==> src/rtl/prince_ti_round_ctrl.sv <==
// prince_ti_round_ctrl
// Round sequencer for the 3-share round-based PRINCE TI core. Accepts a shared
// plaintext, steps the shared S-box pipeline through the 12 S-box layers
// (5 forward, 2 middle, 5 inverse), decodes the per-layer linear layer,
// round-constant index and key/whitening adds, stalls whenever fresh masks are
// missing, and holds the ciphertext until the consumer takes it.
module prince_ti_round_ctrl #(
   parameter int unsigned SBOX_STAGES = 3
) (
   input  logic       clk,
   input  logic       rst,
   input  logic       in_valid,
   input  logic       dec,
   output logic       in_ready,
   output logic       out_valid,
   input  logic       out_ready,
   input  logic       rnd_valid,
   output logic       ld_en,
   output logic       st_en,
   output logic [2:0] stage_idx,
   output logic       layer_last,
   output logic       sbox_inv,
   output logic [1:0] lin_sel,
   output logic [3:0] rc_idx,
   output logic       key_add,
   output logic       whiten,
   output logic       dec_mode,
   output logic       busy
);

   // PRINCE always has 12 S-box layers, so the layer count is fixed.
   localparam int unsigned N_LAYERS   = 12;
   localparam logic [3:0]  LAYER_LAST = 4'(N_LAYERS - 1);
   localparam logic [3:0]  LAYER_MID  = 4'd5;
   localparam logic [2:0]  STAGE_LAST = 3'(SBOX_STAGES - 1);

   localparam logic [1:0]  LIN_NONE   = 2'b00;
   localparam logic [1:0]  LIN_M      = 2'b01;
   localparam logic [1:0]  LIN_MP     = 2'b10;
   localparam logic [1:0]  LIN_MINV   = 2'b11;

   typedef enum logic [1:0] {
      ST_IDLE = 2'd0,
      ST_RUN  = 2'd1,
      ST_OUT  = 2'd2
   } state_t;

   state_t     state_r;
   logic [3:0] layer_r;
   logic [2:0] stage_r;
   logic       in_ready_r;
   logic       out_valid_r;
   logic       busy_r;
   logic       dec_mode_r;
   logic       sbox_inv_r;

   logic       ld_en_s;
   logic       st_en_s;
   logic       layer_last_s;
   logic [1:0] lin_sel_s;
   logic [3:0] rc_idx_s;
   logic       key_add_s;
   logic       whiten_s;

   // Handshake-qualified strobes: load on acceptance, advance only when masks are fresh.
   always_comb begin
      ld_en_s      = 1'b0;
      st_en_s      = 1'b0;
      layer_last_s = 1'b0;
      case (state_r)
         ST_IDLE: begin
            ld_en_s = in_valid & in_ready_r;
         end
         ST_RUN: begin
            st_en_s = rnd_valid;
            if (stage_r == STAGE_LAST) begin
               layer_last_s = rnd_valid;
            end else begin
               layer_last_s = 1'b0;
            end
         end
         ST_OUT: begin
            ld_en_s      = 1'b0;
            st_en_s      = 1'b0;
            layer_last_s = 1'b0;
         end
         default: begin
            ld_en_s      = 1'b0;
            st_en_s      = 1'b0;
            layer_last_s = 1'b0;
         end
      endcase
   end

   // Per-layer control decode; all layer-end controls stay quiet outside layer_last.
   always_comb begin
      lin_sel_s = LIN_NONE;
      rc_idx_s  = 4'd0;
      key_add_s = 1'b0;
      whiten_s  = 1'b0;
      if (layer_last_s) begin
         case (layer_r)
            4'd0, 4'd1, 4'd2, 4'd3, 4'd4: begin
               lin_sel_s = LIN_M;
               rc_idx_s  = layer_r + 4'd1;
               key_add_s = 1'b1;
            end
            4'd5: begin
               lin_sel_s = LIN_MP;
               rc_idx_s  = 4'd0;
               key_add_s = 1'b0;
            end
            4'd6, 4'd7, 4'd8, 4'd9, 4'd10: begin
               lin_sel_s = LIN_MINV;
               rc_idx_s  = layer_r;
               key_add_s = 1'b1;
            end
            4'd11: begin
               lin_sel_s = LIN_NONE;
               rc_idx_s  = 4'd11;
               key_add_s = 1'b1;
               whiten_s  = 1'b1;
            end
            default: begin
               lin_sel_s = LIN_NONE;
               rc_idx_s  = 4'd0;
               key_add_s = 1'b0;
               whiten_s  = 1'b0;
            end
         endcase
      end else begin
         lin_sel_s = LIN_NONE;
         rc_idx_s  = 4'd0;
         key_add_s = 1'b0;
         whiten_s  = 1'b0;
      end
   end

   // Sequencer FSM with its stage/layer counters and registered status outputs.
   always_ff @(posedge clk) begin
      if (rst) begin
         state_r     <= ST_IDLE;
         layer_r     <= 4'd0;
         stage_r     <= 3'd0;
         in_ready_r  <= 1'b1;
         out_valid_r <= 1'b0;
         busy_r      <= 1'b0;
         dec_mode_r  <= 1'b0;
         sbox_inv_r  <= 1'b0;
      end else begin
         case (state_r)
            ST_IDLE: begin
               if (ld_en_s) begin
                  state_r    <= ST_RUN;
                  layer_r    <= 4'd0;
                  stage_r    <= 3'd0;
                  in_ready_r <= 1'b0;
                  busy_r     <= 1'b1;
                  dec_mode_r <= dec;
                  sbox_inv_r <= 1'b0;
               end else begin
                  in_ready_r <= 1'b1;
               end
            end
            ST_RUN: begin
               if (st_en_s) begin
                  if (layer_last_s) begin
                     stage_r <= 3'd0;
                     if (layer_r == LAYER_LAST) begin
                        // Final layer done: leave RUN instead of wrapping the layer count.
                        state_r     <= ST_OUT;
                        out_valid_r <= 1'b1;
                        sbox_inv_r  <= 1'b0;
                     end else begin
                        layer_r <= layer_r + 4'd1;
                        if (layer_r == LAYER_MID) begin
                           sbox_inv_r <= 1'b1;
                        end else begin
                           sbox_inv_r <= sbox_inv_r;
                        end
                     end
                  end else begin
                     stage_r <= stage_r + 3'd1;
                  end
               end else begin
                  stage_r <= stage_r;
               end
            end
            ST_OUT: begin
               if (out_ready) begin
                  state_r     <= ST_IDLE;
                  layer_r     <= 4'd0;
                  out_valid_r <= 1'b0;
                  busy_r      <= 1'b0;
                  in_ready_r  <= 1'b1;
               end else begin
                  out_valid_r <= 1'b1;
               end
            end
            default: begin
               state_r     <= ST_IDLE;
               layer_r     <= 4'd0;
               stage_r     <= 3'd0;
               in_ready_r  <= 1'b1;
               out_valid_r <= 1'b0;
               busy_r      <= 1'b0;
               sbox_inv_r  <= 1'b0;
            end
         endcase
      end
   end

   assign in_ready   = in_ready_r;
   assign out_valid  = out_valid_r;
   assign busy       = busy_r;
   assign dec_mode   = dec_mode_r;
   assign sbox_inv   = sbox_inv_r;
   assign stage_idx  = stage_r;
   assign ld_en      = ld_en_s;
   assign st_en      = st_en_s;
   assign layer_last = layer_last_s;
   assign lin_sel    = lin_sel_s;
   assign rc_idx     = rc_idx_s;
   assign key_add    = key_add_s;
   assign whiten     = whiten_s;

endmodule
==> config.mk <==
export PLATFORM = asap7
export DESIGN_NAME = prince_ti_round_ctrl
export DESIGN_NICKNAME = d
export VERILOG_FILES = /design/src/rtl/prince_ti_round_ctrl.sv
export SDC_FILE = /design/constraint.sdc
export NUM_CORES = 1
export LEC_CHECK = 0
export ABC_AREA = 1
export BUFFER_PORTS_ARGS = -buffer_cell BUFx2_ASAP7_75t_R
export CAP_MARGIN = 20
export CORE_MARGIN = 0.5
export CORE_UTILIZATION = 50
export CORNER = TC
export CTS_CLUSTER_DIAMETER = 15
export DETAILED_ROUTE_END_ITERATION = 10
export PLACE_DENSITY = 0.86
export SYNTH_ARGS = -nofsm -noshare
export SYNTH_HDL_FRONTEND = slang
export SYNTH_SLANG_ARGS = --single-unit
==> constraint.sdc <==
# times in ps, capacitances in fF
create_clock -name clk -period 320 [get_ports clk]
set_input_delay 0 -clock clk [delete_from_list [all_inputs] [get_ports clk]]
set_output_delay 0 -clock clk [all_outputs]
set_load 1 [all_outputs]
==> asap7_excerpts/config.mk <==
# Excerpt of asap7/config.mk
# A value set with ?= is a default, which the design's own settings replace.
export DONT_USE_CELLS          = *x1p*_ASAP7* *xp*_ASAP7*
export DONT_USE_CELLS          += SDF* ICG*
export IO_PLACER_H             ?= M4
export IO_PLACER_V             ?= M5
export MIN_ROUTING_LAYER       ?= M2
export MIN_CLK_ROUTING_LAYER   ?= M4
export MAX_ROUTING_LAYER       ?= M7
==> asap7_excerpts/tech.lef <==
# Excerpt of asap7/lef/asap7_tech_1x_201209.lef
LAYER M2
  TYPE ROUTING ;
  DIRECTION HORIZONTAL ;
  WIDTH 0.018 ;
  PITCH 0.045 0.036 ;
END M2
LAYER M3
  TYPE ROUTING ;
  DIRECTION VERTICAL ;
  PITCH 0.036 ;
  WIDTH 0.018 ;
END M3
LAYER M4
  TYPE ROUTING ;
  DIRECTION HORIZONTAL ;
  PITCH 0.048 ;
  WIDTH 0.024 ;
END M4
LAYER M5
  TYPE ROUTING ;
  DIRECTION VERTICAL ;
  PITCH 0.048 ;
  WIDTH 0.024 ;
END M5
LAYER M6
  TYPE ROUTING ;
  DIRECTION HORIZONTAL ;
  PITCH 0.064 ;
  WIDTH 0.032 ;
END M6
LAYER M7
  TYPE ROUTING ;
  DIRECTION VERTICAL ;
  PITCH 0.064 ;
  WIDTH 0.032 ;
  TYPE ROUTING ;
  DIRECTION VERTICAL ;
END M7
# Excerpt of asap7/lef/asap7sc7p5t_28_R_1x_220121a.lef
SITE asap7sc7p5t
  CLASS CORE ;
  SIZE 0.054 BY 0.270 ;
END asap7sc7p5t
==> asap7_excerpts/setRC.tcl <==
# Excerpt of asap7/setRC.tcl
# kohm/um and fF/um, for estimates until the routed wires are extracted.
set_layer_rc -layer M2 -resistance 4.62311E-02 -capacitance 1.84542E-01
set_layer_rc -layer M3 -resistance 3.63251E-02 -capacitance 1.53955E-01
set_layer_rc -layer M4 -resistance 2.03083E-02 -capacitance 1.89434E-01
set_layer_rc -layer M5 -resistance 1.93005E-02 -capacitance 1.71593E-01
set_layer_rc -layer M6 -resistance 1.18619E-02 -capacitance 1.76146E-01
set_layer_rc -layer M7 -resistance 1.25311E-02 -capacitance 1.47030E-01
set_wire_rc -signal -resistance 3.23151E-02 -capacitance 1.73323E-01
set_wire_rc -clock -resistance 5.13971E-02 -capacitance 1.44549E-01
==> asap7_excerpts/cells.lib <==
/* Excerpt of the cell library that the flow read, with its values unchanged. It holds, for a
   selection of cell families, the type with the most instances after synthesis (run 1). Some cells
   of the worst setup path after synthesis (run 1) are included. Some of that path's arcs have their
   delay table, with only the index points near the path's slews and loads. The other tables are
   samples, cut to their first index points. Units and nominal conditions, the same in each file,
   are given once. Other cells, attributes and tables are omitted. */
/* asap7/lib/NLDM/asap7sc7p5t_AO_RVT_TT_nldm_211120.lib.gz */
library (asap7sc7p5t_AO_RVT_TT_nldm_211120) {
  delay_model : table_lookup;
  capacitive_load_unit (1,ff);
  leakage_power_unit : "1pW";
  time_unit : "1ps";
  voltage_unit : "1V";
  nom_temperature : 25;
  nom_voltage : 0.7;
  operating_conditions (PVT_0P7V_25C) {
    process : 1;
    temperature : 25;
    voltage : 0.7;
  }
  lu_table_template (delay_template_7x7_x1) {
    variable_1 : input_net_transition;
    variable_2 : total_output_net_capacitance;
  }
  cell (AO21x1_ASAP7_75t_R) {
    area : 0.08748;
    leakage_power () {
      value : 121.333;
    }
    pin (Y) {
      direction : output;
      function : "(A1 * A2) + (B)";
      max_capacitance : 46.08;
    }
    pin (A1) {
      direction : input;
      capacitance : 0.556025;
      rise_capacitance : 0.556025;
      fall_capacitance : 0.547479;
    }
    pin (A2) {
      direction : input;
      capacitance : 0.57002;
      rise_capacitance : 0.57002;
      fall_capacitance : 0.56961;
    }
    pin (B) {
      direction : input;
      capacitance : 0.570737;
      rise_capacitance : 0.56451;
      fall_capacitance : 0.570737;
    }
  }
  cell (AOI21x1_ASAP7_75t_R) {
    area : 0.11664;
    pin (Y) {
      direction : output;
      function : "(!A1 * !B) + (!A2 * !B)";
      max_capacitance : 23.04;
      timing () {
        related_pin : "A2";
        timing_sense : negative_unate;
        timing_type : combinational;
        cell_rise (delay_template_7x7_x1) {
          index_1 ("10, 20");
          index_2 ("0.36, 0.72, 1.44");
          values ( \
            "10.205, 11.6247, 14.4887", \
            "12.4691, 14.1163, 17.1697" \
          );
        }
      }
    }
    pin (A1) {
      direction : input;
      capacitance : 1.11252;
      rise_capacitance : 1.09883;
      fall_capacitance : 1.11252;
    }
    pin (A2) {
      direction : input;
      capacitance : 0.963289;
      rise_capacitance : 0.963289;
      fall_capacitance : 0.962465;
    }
    pin (B) {
      direction : input;
      capacitance : 1.13437;
      rise_capacitance : 1.13437;
      fall_capacitance : 1.1324;
    }
  }
}
/* asap7/lib/NLDM/asap7sc7p5t_INVBUF_RVT_TT_nldm_220122.lib.gz */
library (asap7sc7p5t_INVBUF_RVT_TT_nldm_211120) {
  lu_table_template (delay_template_7x7_x1) {
    variable_1 : input_net_transition;
    variable_2 : total_output_net_capacitance;
  }
  cell (INVx1_ASAP7_75t_R) {
    area : 0.04374;
    leakage_power () {
      value : 51.1588;
    }
    pin (Y) {
      direction : output;
      function : "!A";
      max_capacitance : 46.08;
    }
    pin (A) {
      direction : input;
      capacitance : 0.619928;
      rise_capacitance : 0.619928;
      fall_capacitance : 0.619647;
    }
  }
  cell (INVx4_ASAP7_75t_R) {
    area : 0.08748;
    pin (Y) {
      direction : output;
      function : "!A";
      max_capacitance : 184.32;
      timing () {
        related_pin : "A";
        timing_sense : negative_unate;
        timing_type : combinational;
        cell_rise (delay_template_7x7_x1) {
          index_1 ("40, 80");
          index_2 ("2.88, 5.76");
          values ( \
            "14.9641, 20.2065", \
            "20.1329, 27.3178" \
          );
        }
      }
    }
    pin (A) {
      direction : input;
      capacitance : 2.33645;
      rise_capacitance : 2.3361;
      fall_capacitance : 2.33645;
    }
  }
}
/* asap7/lib/NLDM/asap7sc7p5t_OA_RVT_TT_nldm_211120.lib.gz */
library (asap7sc7p5t_OA_RVT_TT_nldm_211120) {
  lu_table_template (delay_template_7x7_x1) {
    variable_1 : input_net_transition;
    variable_2 : total_output_net_capacitance;
  }
  cell (OA21x2_ASAP7_75t_R) {
    area : 0.10206;
    leakage_power () {
      value : 177.822;
    }
    pin (Y) {
      direction : output;
      function : "(A1 * B) + (A2 * B)";
      max_capacitance : 92.16;
    }
    pin (A1) {
      direction : input;
      capacitance : 0.554684;
      rise_capacitance : 0.547145;
      fall_capacitance : 0.554684;
    }
    pin (A2) {
      direction : input;
      capacitance : 0.584891;
      rise_capacitance : 0.583924;
      fall_capacitance : 0.584891;
    }
    pin (B) {
      direction : input;
      capacitance : 0.572654;
      rise_capacitance : 0.572654;
      fall_capacitance : 0.565111;
    }
  }
  cell (OAI21x1_ASAP7_75t_R) {
    area : 0.11664;
    pin (Y) {
      direction : output;
      function : "(!A1 * !A2) + (!B)";
      max_capacitance : 46.08;
      timing () {
        related_pin : "A2";
        timing_sense : negative_unate;
        timing_type : combinational;
        cell_rise (delay_template_7x7_x1) {
          index_1 ("10, 20");
          index_2 ("1.44, 2.88, 5.76");
          values ( \
            "14.5349, 20.1832, 31.3675", \
            "17.2087, 22.8561, 34.0502" \
          );
        }
      }
    }
    pin (A1) {
      direction : input;
      capacitance : 1.1124;
      rise_capacitance : 1.1124;
      fall_capacitance : 1.09705;
    }
    pin (A2) {
      direction : input;
      capacitance : 0.952497;
      rise_capacitance : 0.952497;
      fall_capacitance : 0.952422;
    }
    pin (B) {
      direction : input;
      capacitance : 1.25069;
      rise_capacitance : 1.24855;
      fall_capacitance : 1.25069;
    }
  }
}
/* asap7/lib/NLDM/asap7sc7p5t_SEQ_RVT_TT_nldm_220123.lib */
library (asap7sc7p5t_SEQ_RVT_TT_nldm_220123) {
  lu_table_template (delay_template_7x7) {
    variable_1 : input_net_transition;
    variable_2 : total_output_net_capacitance;
  }
  power_lut_template (passive_power_template_7x1) {
    variable_1 : input_transition_time;
  }
  cell (DFFHQNx1_ASAP7_75t_R) {
    area : 0.2916;
    leakage_power () {
      value : 229.737;
    }
    pin (QN) {
      direction : output;
      function : "IQN";
      max_capacitance : 46.08;
      timing () {
        related_pin : "CLK";
        timing_sense : non_unate;
        timing_type : rising_edge;
        cell_fall (delay_template_7x7) {
          index_1 ("5, 10");
          index_2 ("5.76, 11.52");
          values ( \
            "71.3712, 92.0028", \
            "73.1098, 93.7363" \
          );
        }
      }
    }
    pin (CLK) {
      direction : input;
      capacitance : 0.474736;
      rise_capacitance : 0.474467;
      fall_capacitance : 0.474736;
      internal_power () {
        when : "(!D * !QN)";
        fall_power (passive_power_template_7x1) {
          index_1 ("5, 10, 20");
          values ( \
            "0.573837, 0.570405, 0.564506" \
          );
        }
      }
    }
    pin (D) {
      direction : input;
      capacitance : 0.558822;
      rise_capacitance : 0.558822;
      fall_capacitance : 0.555706;
    }
    ff (IQN,IQNN) {
      clocked_on : "CLK";
      next_state : "!D";
    }
  }
}
/* asap7/lib/NLDM/asap7sc7p5t_SIMPLE_RVT_TT_nldm_211120.lib.gz */
library (asap7sc7p5t_SIMPLE_RVT_TT_nldm_211120) {
  lu_table_template (delay_template_7x7_x1) {
    variable_1 : input_net_transition;
    variable_2 : total_output_net_capacitance;
  }
  cell (NAND2x2_ASAP7_75t_R) {
    area : 0.1458;
    pin (Y) {
      direction : output;
      function : "(!A) + (!B)";
      max_capacitance : 92.16;
      timing () {
        related_pin : "B";
        timing_sense : negative_unate;
        timing_type : combinational;
        cell_fall (delay_template_7x7_x1) {
          index_1 ("20, 40, 80");
          index_2 ("1.44, 2.88, 5.76, 11.52");
          values ( \
            "10.3667, 13.2746, 17.8812, 26.0806", \
            "13.0418, 17.0663, 23.338, 32.9277", \
            "16.1875, 21.5632, 30.1308, 43.3229" \
          );
        }
      }
    }
    pin (A) {
      direction : input;
      capacitance : 1.92205;
      rise_capacitance : 1.92205;
      fall_capacitance : 1.84754;
    }
    pin (B) {
      direction : input;
      capacitance : 2.03952;
      rise_capacitance : 2.03814;
      fall_capacitance : 2.03952;
    }
  }
  cell (NAND3x1_ASAP7_75t_R) {
    area : 0.16038;
    pin (Y) {
      direction : output;
      function : "(!A) + (!B) + (!C)";
      max_capacitance : 46.08;
      timing () {
        related_pin : "A";
        timing_sense : negative_unate;
        timing_type : combinational;
        cell_fall (delay_template_7x7_x1) {
          index_1 ("20, 40, 80, 160");
          index_2 ("0.72, 1.44");
          values ( \
            "10.548, 13.2876", \
            "13.0771, 16.8545", \
            "15.7842, 20.8201", \
            "18.0576, 25.0637" \
          );
        }
      }
    }
    pin (A) {
      direction : input;
      capacitance : 1.29358;
      rise_capacitance : 1.29249;
      fall_capacitance : 1.29358;
    }
    pin (B) {
      direction : input;
      capacitance : 1.26033;
      rise_capacitance : 1.26033;
      fall_capacitance : 1.20717;
    }
    pin (C) {
      direction : input;
      capacitance : 1.208;
      rise_capacitance : 1.208;
      fall_capacitance : 1.14982;
    }
  }
  cell (NOR2x2_ASAP7_75t_R) {
    area : 0.1458;
    pin (Y) {
      direction : output;
      function : "(!A * !B)";
      max_capacitance : 92.16;
      timing () {
        related_pin : "B";
        timing_sense : negative_unate;
        timing_type : combinational;
        cell_rise (delay_template_7x7_x1) {
          index_1 ("20, 40, 80");
          index_2 ("2.88, 5.76, 11.52");
          values ( \
            "16.01, 21.7877, 33.1574", \
            "20.4957, 27.949, 39.6375", \
            "26.5314, 36.6688, 52.0416" \
          );
        }
      }
    }
    pin (A) {
      direction : input;
      capacitance : 1.93079;
      rise_capacitance : 1.86264;
      fall_capacitance : 1.93079;
    }
    pin (B) {
      direction : input;
      capacitance : 2.05083;
      rise_capacitance : 2.05083;
      fall_capacitance : 2.04352;
    }
  }
}
Use of the excerpt's cells after synthesis (run 1)
- instances and area (cell type ; number ; area (um2)):
    INVx1 ; 21 ; 0.919
    DFFHQNx1 ; 14 ; 4.082
    AO21x1 ; 12 ; 1.050
    AOI21x1 ; 11 ; 1.283
    OA21x2 ; 11 ; 1.123
    NAND3x1 ; 8 ; 1.283
    OAI21x1 ; 7 ; 0.816
    NAND2x2 ; 4 ; 0.583
    NOR2x2 ; 4 ; 0.583
    INVx4 ; 2 ; 0.175
    types not in the excerpt (18) ; 50 ; 5.074
    all cells ; 144 ; 16.971

Worst setup path after synthesis (run 1), arc by arc
OpenSTA, ideal clock, no wires.
- kind: register to register
- clock arrival at the launching flip-flop: 0.0 ps
- arc by arc (cell type ; pins ; edge in and out ; input transition (ps) ; load capacitance (fF) ; arc delay (ps)):
    DFFHQNx1 ; CLK->QN ; rise->fall ; 0.0 ; 5.94 ; 70.3
    INVx4 ; A->Y ; fall->rise ; 54.3 ; 4.94 ; 21.0
    NAND2x2 ; B->Y ; rise->fall ; 24.2 ; 7.25 ; 21.2
    NOR2x2 ; B->Y ; fall->rise ; 28.4 ; 3.63 ; 19.6
    NAND2x2 ; B->Y ; rise->fall ; 24.8 ; 2.54 ; 13.4
    OAI21x1 ; A2->Y ; fall->rise ; 15.5 ; 5.17 ; 30.5
    NAND3x1 ; A->Y ; rise->fall ; 51.7 ; 0.96 ; 15.3
    AOI21x1 ; A2->Y ; fall->rise ; 19.8 ; 0.56 ; 13.3
- arrival time: 204.7 ps
- required time: 298.5 ps
- setup slack: 93.8 ps

==> results.md, run 1 <==
- Total track usage: 9.08%
- Xor and xnor fraction of the mapped netlist area: about 1.9%
- PwrDens: roughly 7700 mW/mm²
- Flop-to-flop setup slack: roughly 72 ps
- Post-synthesis simple-gate area fraction: 32.7%
- Adder-cell share of the synthesized area: 0%
- CTS HTree Levels: 1
- Sequential element share of the synthesized area: 24.1%
- Multi-input gate area: 10.9 µm²
- Largest net degree at the start of global routing: 10
- Hold EP: stage_idx[1]
- Compound-Gate Fraction of Synth Area: around 30%
- DRC: 0
- Worst path arrival time: a little under 300 ps
- CP Class: reg2out
- Maximum vdd ir drop: between 0.005 and 0.006 V
- Count of cell types in the netlist: 28
- GR Overflow Total: 0
- Hold buffers post-CTS: 5
- DRT iter0 DRCs: 32
- RSZ-0062 raised after global routing: no
- Die Wd: approximately 6.8 µm
- Slew at the pin closest to its max-slew limit: about 80 ps
- Hold Fails Final Rpt: 0
- Clk root buf: BUFx2
- Leakage: around 17 nW
- Synth top area cells: DFFHQNx1 (24%), AOI21x1 (7.6%), NAND3x1 (7.6%), OA21x2 (6.6%), AO21x1 (6.2%)
- Mapped Nets: 150
- Starting density of the core: 51.8%
- Crit. End Element: primary output
- Internal Pwr Total: around 0.000096 W
- Reg area: between 4 and 5 µm²
- Post-synth top area share: between 20% and 30%
- Filler cells: between 150 and 200
- Fraction of layout cells with a size suffix above 1: ~40%
- Clk pwr share: roughly 22%
- Clock Skew: around 3.1 ps
- Total Neg Setup Slack: 0 ps
- Critical-path top delay cell: DFFHQNx1
- Number of port buffers: 24
- # setup viols final: 0
- Async S/R FF share, synth: 0%
- Sequential power share: between 40% and 50%
- Run status: complete, no violations
- Leading area contributor after synthesis: DFFHQNx1
- WHS Path Cells: 4
- Pre-Repair DR Iteration Count: 4
- Vias in the first global route: around 1,200
- HP Start: rnd_valid
- Commonest cells in the netlist: INVx1 (21), DFFHQNx1 (14), AO21x1 (12)
- WL final: between 300 and 400 µm
- TritonCTS Buffers: 3
- Flops & latches, synth: 14
- Post-CTS Resized: 0
- I/O Pins: 25
- WP data required: about 320 ps
- Fmax: around 3400 MHz
- Crit share post-route: 91.2%
- Crit-path cells: INVx4 > NAND2x2 > NOR2x2 > NAND2x2 > AO21x1 > INVx2 > AND2x4 > BUFx2
- Mapped Area: around 17 µm²
- Die Area: 46.6 µm²
- HPWL after DPL: about 250 µm
- RR Endpoint: layer_r[0]
- Reg2reg path depth: 7
- Switching Fraction: 37.5%
- Ys Warns: 1
- Worst r2r src: state_r[1]
- Finished Core Util: approximately three fifths
- Largest family of logic cells by synthesized area: simple AND/OR/NAND/NOR gates
- Row count: 21
- Critical path's most frequent cell: NAND2x2
- Gpl congestion: around 0.5
- Mapped Cells: ~140
- Total number of vias: ~1,300
- Rel. slew slack: around 75%
- NumNets Final: between 150 and 200
- Min cycle time layout: slightly below 300 ps
- Gate power share: 36.6%
- Clk buf depth: 2
- Max-slew violations: 0
- Inst Count DP: roughly 200
- Clock sink count: 14
- Layout area overhead: 17.8%
- Post-route ant nets: 0
- Max incr delay on CP: just over 80 ps
- Setup bufs post-CTS: 0
- CTS tree: done
- Max cap viols: 0
- Vias per cell: 6.00
- Most common cell in the netlist: INVx1
- Core area: 32.8 µm²
- Worst-path clk slew: 29 ps
- Final non-filler cell total: about 210
- Avg WL per Cell: roughly 1.5 µm
- CP Max Fanout: 7
- Ant diodes: 0
- Die H: about 6.8 µm
- Tot Pwr: ~0.00015 W
- Main flop type after synthesis: DFFHQNx1
- Psw: ~0.000057 W
- Hold WS: between 4 and 5 ps
- First-pass GRT wire length: 524 µm
- Clk Latency, worst-skew pair: ~43 ps
- Worst min-delay path category: in2reg
- Mean Syn Cell Area: 0.118 µm²
- Startpoint Class: flop
==> registers in the layout, summed over array words and instances (netlist names) <==
signal and flops:
layer_r 4, stage_idx 3, state_r 2, busy 1, dec_mode 1, in_ready 1
out_valid 1, sbox_inv 1
==> power by group through the flow <==
stage / Combinational [W] / Clock (W) / Sequential [W]
2_1_floorplan: 0.0000478 / 0 / 0.0000640
3_3_place_gp: 0.0000540 / 0 / 0.0000655
3_5_place_dp: 0.0000547 / 0 / 0.0000656
4_1_cts: 0.0000560 / 0.0000342 / 0.0000633
5_1_grt: 0.0000583 / 0.0000361 / 0.0000637
6_report: 0.0000560 / 0.0000338 / 0.0000633
==> metal layers <==
layer  wire, µm  global-route usage (%)  vias to the layer above
M7            0                       0                        -
M2          114                    20.2                      670
M3          163                    19.8                       67
M6            0                       0                        0
M5           11                    2.40                        0
M4           21                    1.62                       21
M1            -                       -                      521
==> through the flow <==
stage / setup slack [ps] / cell area (µm²)
3_5_place_dp: 70.0 / 19.3
2_1_floorplan: 93.8 / 17.0
6_report: 28.2 / 20.0
4_1_cts: 29.4 / 20.0
3_3_place_gp: 73.0 / 19.3
5_1_grt: 18.9 / 20.0
==> kinds of logic (layout without fill, tap and decap cells) <==
family,after synthesis,count (layout)
buf+inv,33,60
flops,14,14
xor+xnor,2,2
compound gates,46,46
simple gates,49,49
==> final cells by class <==
| type | instances | area share (%) |
|---|---|---|
| tap | 42 | 6.13 |
| inverter | 27 | 6.71 |
| clock buffer | 4 | 1.68 |
| multi-input combinational | 97 | 54.5 |
| timing repair buffer | 29 | 10.6 |
| sequential | 14 | 20.4 |
==> worst max-delay path, delay by kind of cell, from the launching register on <==
kind	cells	cell delay [ps]
compound gates	1	23
buf+inv	3	48
flops	1	82
simple gates	4	91
==> worst max path at each step <==
stage                     slack, ps    endpoint       start
after detailed placement         70  layer_r[0]  state_r[1]
after CTS                        29   rc_idx[1]  state_r[0]
after floorplan                  94  layer_r[0]  state_r[0]
after global placement           73  layer_r[0]  state_r[1]
final                            28   rc_idx[1]  state_r[0]
after global routing             19   rc_idx[1]  state_r[0]
==> placed cells by master (no fill, tap or decap), types with 3 or more instances in the layout <==
cell,n
BUFx2,32
INVx1,21
DFFHQNx1,14
AO21x1,12
NAND2x1,11
OA21x2,11
AOI21x1,11
NOR2x1,9
NAND3x1,8
OAI21x1,7
AND3x1,5
NAND2x2,4
NOR2x2,4
AND2x2,3
INVx2,3
(Power assumes the default switching activity.)
==> inputs of run 2 (changes only) <==
Settings changed: CORE_MARGIN 0.5 to not set.
==> run 2 against run 1 <==
  * Sequential power barely moved
  * First-iteration DRC count fell by 34%
  * Worst setup slack improved by 6.0 ps
  * Global-route usage fell by 2.2 points
  * Non-clock buffer count did not move
  * Final cell count did not move
  * Via count rose by 1.4%
  * Critical endpoint unchanged
  * Highest routed layer unchanged
  * Clock skew fell by 0.073 ps
  * Count of clock-buffer cells in the layout did not move
  * Total power barely moved
  * Maximum frequency rose by 2.1%
  * Combinational power barely moved
==> results.md, run 2 (synthesis gave the netlist of run 1 again) <==
- Setup bufs post-CTS: 0
- Layout area overhead: 17.8%
- Run status: complete, no violations
- Crit. End Element: primary output
- Largest reg by FF count: layer_r
- CTS tree: done
- Avg WL per Cell: around 1.5 µm
- Total Neg Setup Slack: 0 ps
- I/O Pins: 25
- Max-slew violations: 0
- Rel. slew slack: 75.4%
- CTS HTree Levels: 1
- Clock sink count: 14
- Clk Latency, worst-skew pair: between 40 and 50 ps
- NumNets Final: 178
- TritonCTS Buffers: 3
- Hold EP: stage_idx[1]
- Finished Core Util: 61.0%
- Number of port buffers: 24
- GR Overflow Total: 0
- Total track usage: 6.89%
- RSZ-0062 raised after global routing: no
- Die Area: between 60 and 70 µm²
- WL final: around 320 µm
- Fraction of layout cells with a size suffix above 1: approximately 39%
- Hold Fails Final Rpt: 0
- Most common cell after layout, fill and taps aside: BUFx2
- Clk root buf: BUFx2
- Leakage: roughly 17 nW
- Die H: between 7 and 8 µm
- Total number of vias: between 1,000 and 1,500
- Worst r2r src: state_r[1]
- Final setup margin: 34.2 ps
- Post-route ant nets: 0
- CP Class: reg2out
- Clock Skew: 3.02 ps
- Largest net degree at the start of global routing: 10
- Post-CTS Resized: 0
- Gpl congestion: 0.490
- Pre-CTS setup slack: about 72 ps
- Core area: between 30 and 40 µm²
- Worst path arrival time: 286 ps
- Max cap viols: 0
- DRT iter0 DRCs: 21
- Fmax: between 3000 and 4000 MHz
- Startpoint Class: flop
- WHS Path Cells: 4
- Min cycle time layout: 286 ps
- Die Wd: just under 8 µm
- Slew at the pin closest to its max-slew limit: 78.6 ps
- DRC: 0
- Clk buf depth: 2
- Flop-to-flop setup slack: a little over 70 ps
- Vias in the first global route: approximately 1,300
- Hold WS: 5.55 ps
- Reg2reg path depth: 7
- Crit share post-route: roughly nine tenths
- Worst min-delay path category: in2reg
- # setup viols final: 0
- WP data required: about 320 ps
- Starting density of the core: 51.8%
- Pre-Repair DR Iteration Count: 4
- HPWL after DPL: approximately 260 µm
- Hold buffers post-CTS: 5
- Ant diodes: 0
- HP Start: rnd_valid
- Worst-path clk slew: roughly 28 ps
- Maximum vdd ir drop: roughly 0.0054 V
- Vias per cell: between 6 and 7
- RR Endpoint: layer_r[2]
- Commonest non-fill, non-tap cells in the layout: BUFx2 (32), INVx1 (21), DFFHQNx1 (14), AO21x1 (12)
- First-pass GRT wire length: 541 µm
- Row count: 21
- PwrDens: 7660 mW/mm²
- Max reg flops: 4
- CP Max Fanout: 7
[run 2: cell counts in the layout (fill, tap and decap cells not counted)]
No cell type changed its count.
[run 2: per-layer routing]
layer	routed length, µm	GRT usage (%)	vias up
M7	0	0	-
M6	0	0	0
M5	10	1.95	0
M4	25	1.67	19
M3	167	14.7	64
M2	112	15.1	693
M1	-	-	521
[run 2: metrics by stage]
stage / std cells / total power, W / cell area, µm²
final: 213 / 0.000153 / 20.0
after global routing: 213 / 0.000158 / 20.0
after CTS: 213 / 0.000154 / 20.0
after detailed placement: 204 / 0.000121 / 19.3
after global placement: 204 / 0.000120 / 19.3
after floorplan: 144 / 0.000112 / 17.0
[run 2: final cells by class]
type	instances	area, µm²
repair buffers	29	2.11
well taps	42	1.22
fillers	162	12.8
flip-flops and latches	14	4.08
clock buffers	4	0.335
inverters	27	1.34
multi-input cells	97	10.9
[run 2: worst max-delay path by stage]
| stage | startpoint | end | slack (ps) | cells after the start |
|---|---|---|---|---|
| final | state_r[0] | rc_idx[1] | 34 | 8 |
| after global routing | state_r[0] | rc_idx[1] | 24 | 8 |
| after CTS | state_r[0] | rc_idx[1] | 34 | 8 |
| after detailed placement | state_r[1] | layer_r[2] | 72 | 7 |
| after global placement | state_r[1] | layer_r[0] | 75 | 7 |
| after floorplan | state_r[0] | layer_r[0] | 94 | 7 |
[run 2: critical path: stages, from the launching register on]
cell	delay, ps
DFFHQNx1	82
INVx4	20
NAND2x2	29
NOR2x2	23
NAND2x2	18
AO21x1	22
INVx2	9
AND2x4	19
BUFx2	18
[run 2: power breakdown]
part | total [W] | switching [W] | leakage (nW) | internal (W)
sequential | 0.0000633 | 0.00000539 | 3.12 | 0.0000579
combinational | 0.0000560 | 0.0000335 | 13.8 | 0.0000224
clock | 0.0000339 | 0.0000185 | 0.341 | 0.0000154
==> inputs of run 3 (changes only) <==
Clock period 320 ps to 280 ps, I/O delays scaled along.
==> run 3 against run 2 <==
  * The run now ends with negative hold slack unresolved
  * Critical path depth is 1 lower
  * Worst setup slack got worse by 25 ps
  * Wire length grew 4.1%
  * Clock power increased by 14%
  * Global-route usage is essentially flat
  * Critical path type unchanged
  * Critical endpoint unchanged
==> results.md, run 3 (synthesis gave the netlist of run 1 again) <==
- Total number of vias: around 1,300
- Inst Count DP: just over 200
- Crit. End Element: primary output
- Gate power share: 37.8%
- First-pass GRT wire length: 536 µm
- Critical path launch point: state_r[1]
- CTS tree: done
- Leakage: roughly 18 nW
- Layout area overhead: 19.0%
- DRC: 0
- Slew at the pin closest to its max-slew limit: around 76 ps
- Starting density of the core: around 52%
- Final non-filler cell total: ~210
- Die H: 7.83 µm
- Worst path arrival time: 271 ps
- Switching Fraction: 37.5%
- Violated checks: negative hold slack
- Rel. slew slack: between 70% and 80%
- Total track usage: 6.94%
- Max reg flops: 4
- TritonCTS Buffers: 3
- Core area: 32.8 µm²
- Max-slew violations: 0
- NumNets Final: 179
- Hold Fails Final Rpt: 3
- Run status: finished with violations
- Min cycle time layout: between 200 and 300 ps
- Max cap viols: 0
- Critical-path top delay cell: DFFHQNx2
- Max incr delay on CP: 80 ps
- Clk root buf: BUFx2
- GR Overflow Total: 0
- Clk Latency, worst-skew pair: between 40 and 50 ps
- Avg WL per Cell: 1.53 µm
- Total Neg Setup Slack: 0 ps
- HPWL after DPL: about 260 µm
- Commonest non-fill, non-tap cells in the layout: BUFx2 (30), INVx1 (21), AO21x1 (12), DFFHQNx1 (12)
- CP Class: reg2out
- Fmax: approximately 3700 MHz
- Clock Skew: 2.93 ps
- Clock sink count: 14
- Critical path buffer and inverter count: 2
- Crit share post-route: between 90 and 100%
- Clk pwr share: a little over a fifth
- Critical path's most frequent cell: NAND2x2
- Vias in the first global route: 1,247
- Die Wd: approximately 7.8 µm
- Vias per cell: between 6 and 7
- Tot Pwr: between 0.00015 and 0.0002 W
- CP Max Fanout: 7
- WL final: approximately 330 µm
- Maximum vdd ir drop: 0.00639 V
- Startpoint Class: flop
- Delay-heaviest family, CP: simple AND/OR/NAND/NOR gates
- CTS HTree Levels: 1
- Clk buf depth: 2
- Fraction of layout cells with a size suffix above 1: between 40% and 50%
- Worst-path clk slew: 28 ps
- WP data required: 280 ps
- PwrDens: between 8000 and 9000 mW/mm²
- Psw: 0.0000664 W
- Number of port buffers: 24
- Worst min-delay path category: in2reg
- Largest net degree at the start of global routing: 12
- Pre-Repair DR Iteration Count: 2
- # setup viols final: 0
- Gpl congestion: 0.492
- Largest reg by FF count: layer_r
- Die Area: ~61 µm²
- DRT iter0 DRCs: 45
- Filler cells: ~170
- Worst r2r src: layer_r[1]
- I/O Pins: 25
- Row count: 21
- Most common cell after layout, fill and taps aside: BUFx2
- Internal Pwr Total: around 0.00011 W
- Crit-path cells: NAND2x2 > NOR2x2 > NAND2x2 > AO21x1 > INVx2 > AND2x4 > BUFx2
- HP Start: rst
- Ant diodes: 0
- Hold WS: -0.296 ps
- Post-route ant nets: 0
- Sequential power share: around two fifths
-- run 3: cell types whose count changed in the layout (fill, tap and decap cells not counted), sizes merged --
| cell | previous run | this run |
|---|---|---|
| BUF | 33 | 34 |
-- run 3: layer usage --
metal | vias up | wire, µm | global-route usage, %
M4 | 20 | 25 | 1.67
M7 | - | 0 | 0
M3 | 65 | 174 | 15.3
M6 | 0 | 0 | 0
M1 | 523 | - | -
M2 | 694 | 113 | 14.2
M5 | 0 | 15 | 2.45
-- run 3: through the flow --
step           util (%)  instance area, µm²  setup slack (ps)
4_1_cts            60.9                20.0              3.24
5_1_grt            61.6                20.2            -0.893
6_report           61.6                20.2              8.99
3_3_place_gp       59.1                19.4              35.5
3_5_place_dp       59.1                19.4              33.2
2_1_floorplan         -                17.0              53.8
-- run 3: tightest hold or removal path: stages --
cell     delay, ps
BUFx2           13
BUFx2           32
AOI21x1         13
-- run 3: path summary, 6_finish.rpt --
| path | cells past startpoint | end | slack (ps) |
|---|---|---|---|
| setup / recovery | 7 | rc_idx[1] | 9 |
| hold reg to reg | 1 | out_valid | 53 |
| setup reg to reg | 6 | layer_r[0] | 40 |
| hold / removal | 3 | busy | -0.3 |
-- run 3: final cells by class --
class | instances | area (µm²) | area share [%]
repair buffers | 30 | 2.29 | 11.3
well taps | 42 | 1.22 | 6.06
inverters | 27 | 1.34 | 6.64
clock buffers | 4 | 0.335 | 1.66
multi-input cells | 97 | 10.9 | 53.9
flip-flops and latches | 14 | 4.11 | 20.4
-- run 3: timing repair --
action,4_1_cts,5_1_grt
setup buffers,0,2
endpoints found under the hold margin,8,0
endpoints found under the setup margin,2,3
hold buffers,3,0
resized for setup,2,0
-- run 3: power by group through the flow --
stage	combinational, W	sequential (W)	clock (W)
4_1_cts	0.0000651	0.0000722	0.0000384
3_3_place_gp	0.0000631	0.0000743	0
3_5_place_dp	0.0000639	0.0000746	0
2_1_floorplan	0.0000547	0.0000731	0
5_1_grt	0.0000696	0.0000721	0.0000404
6_report	0.0000669	0.0000716	0.0000387
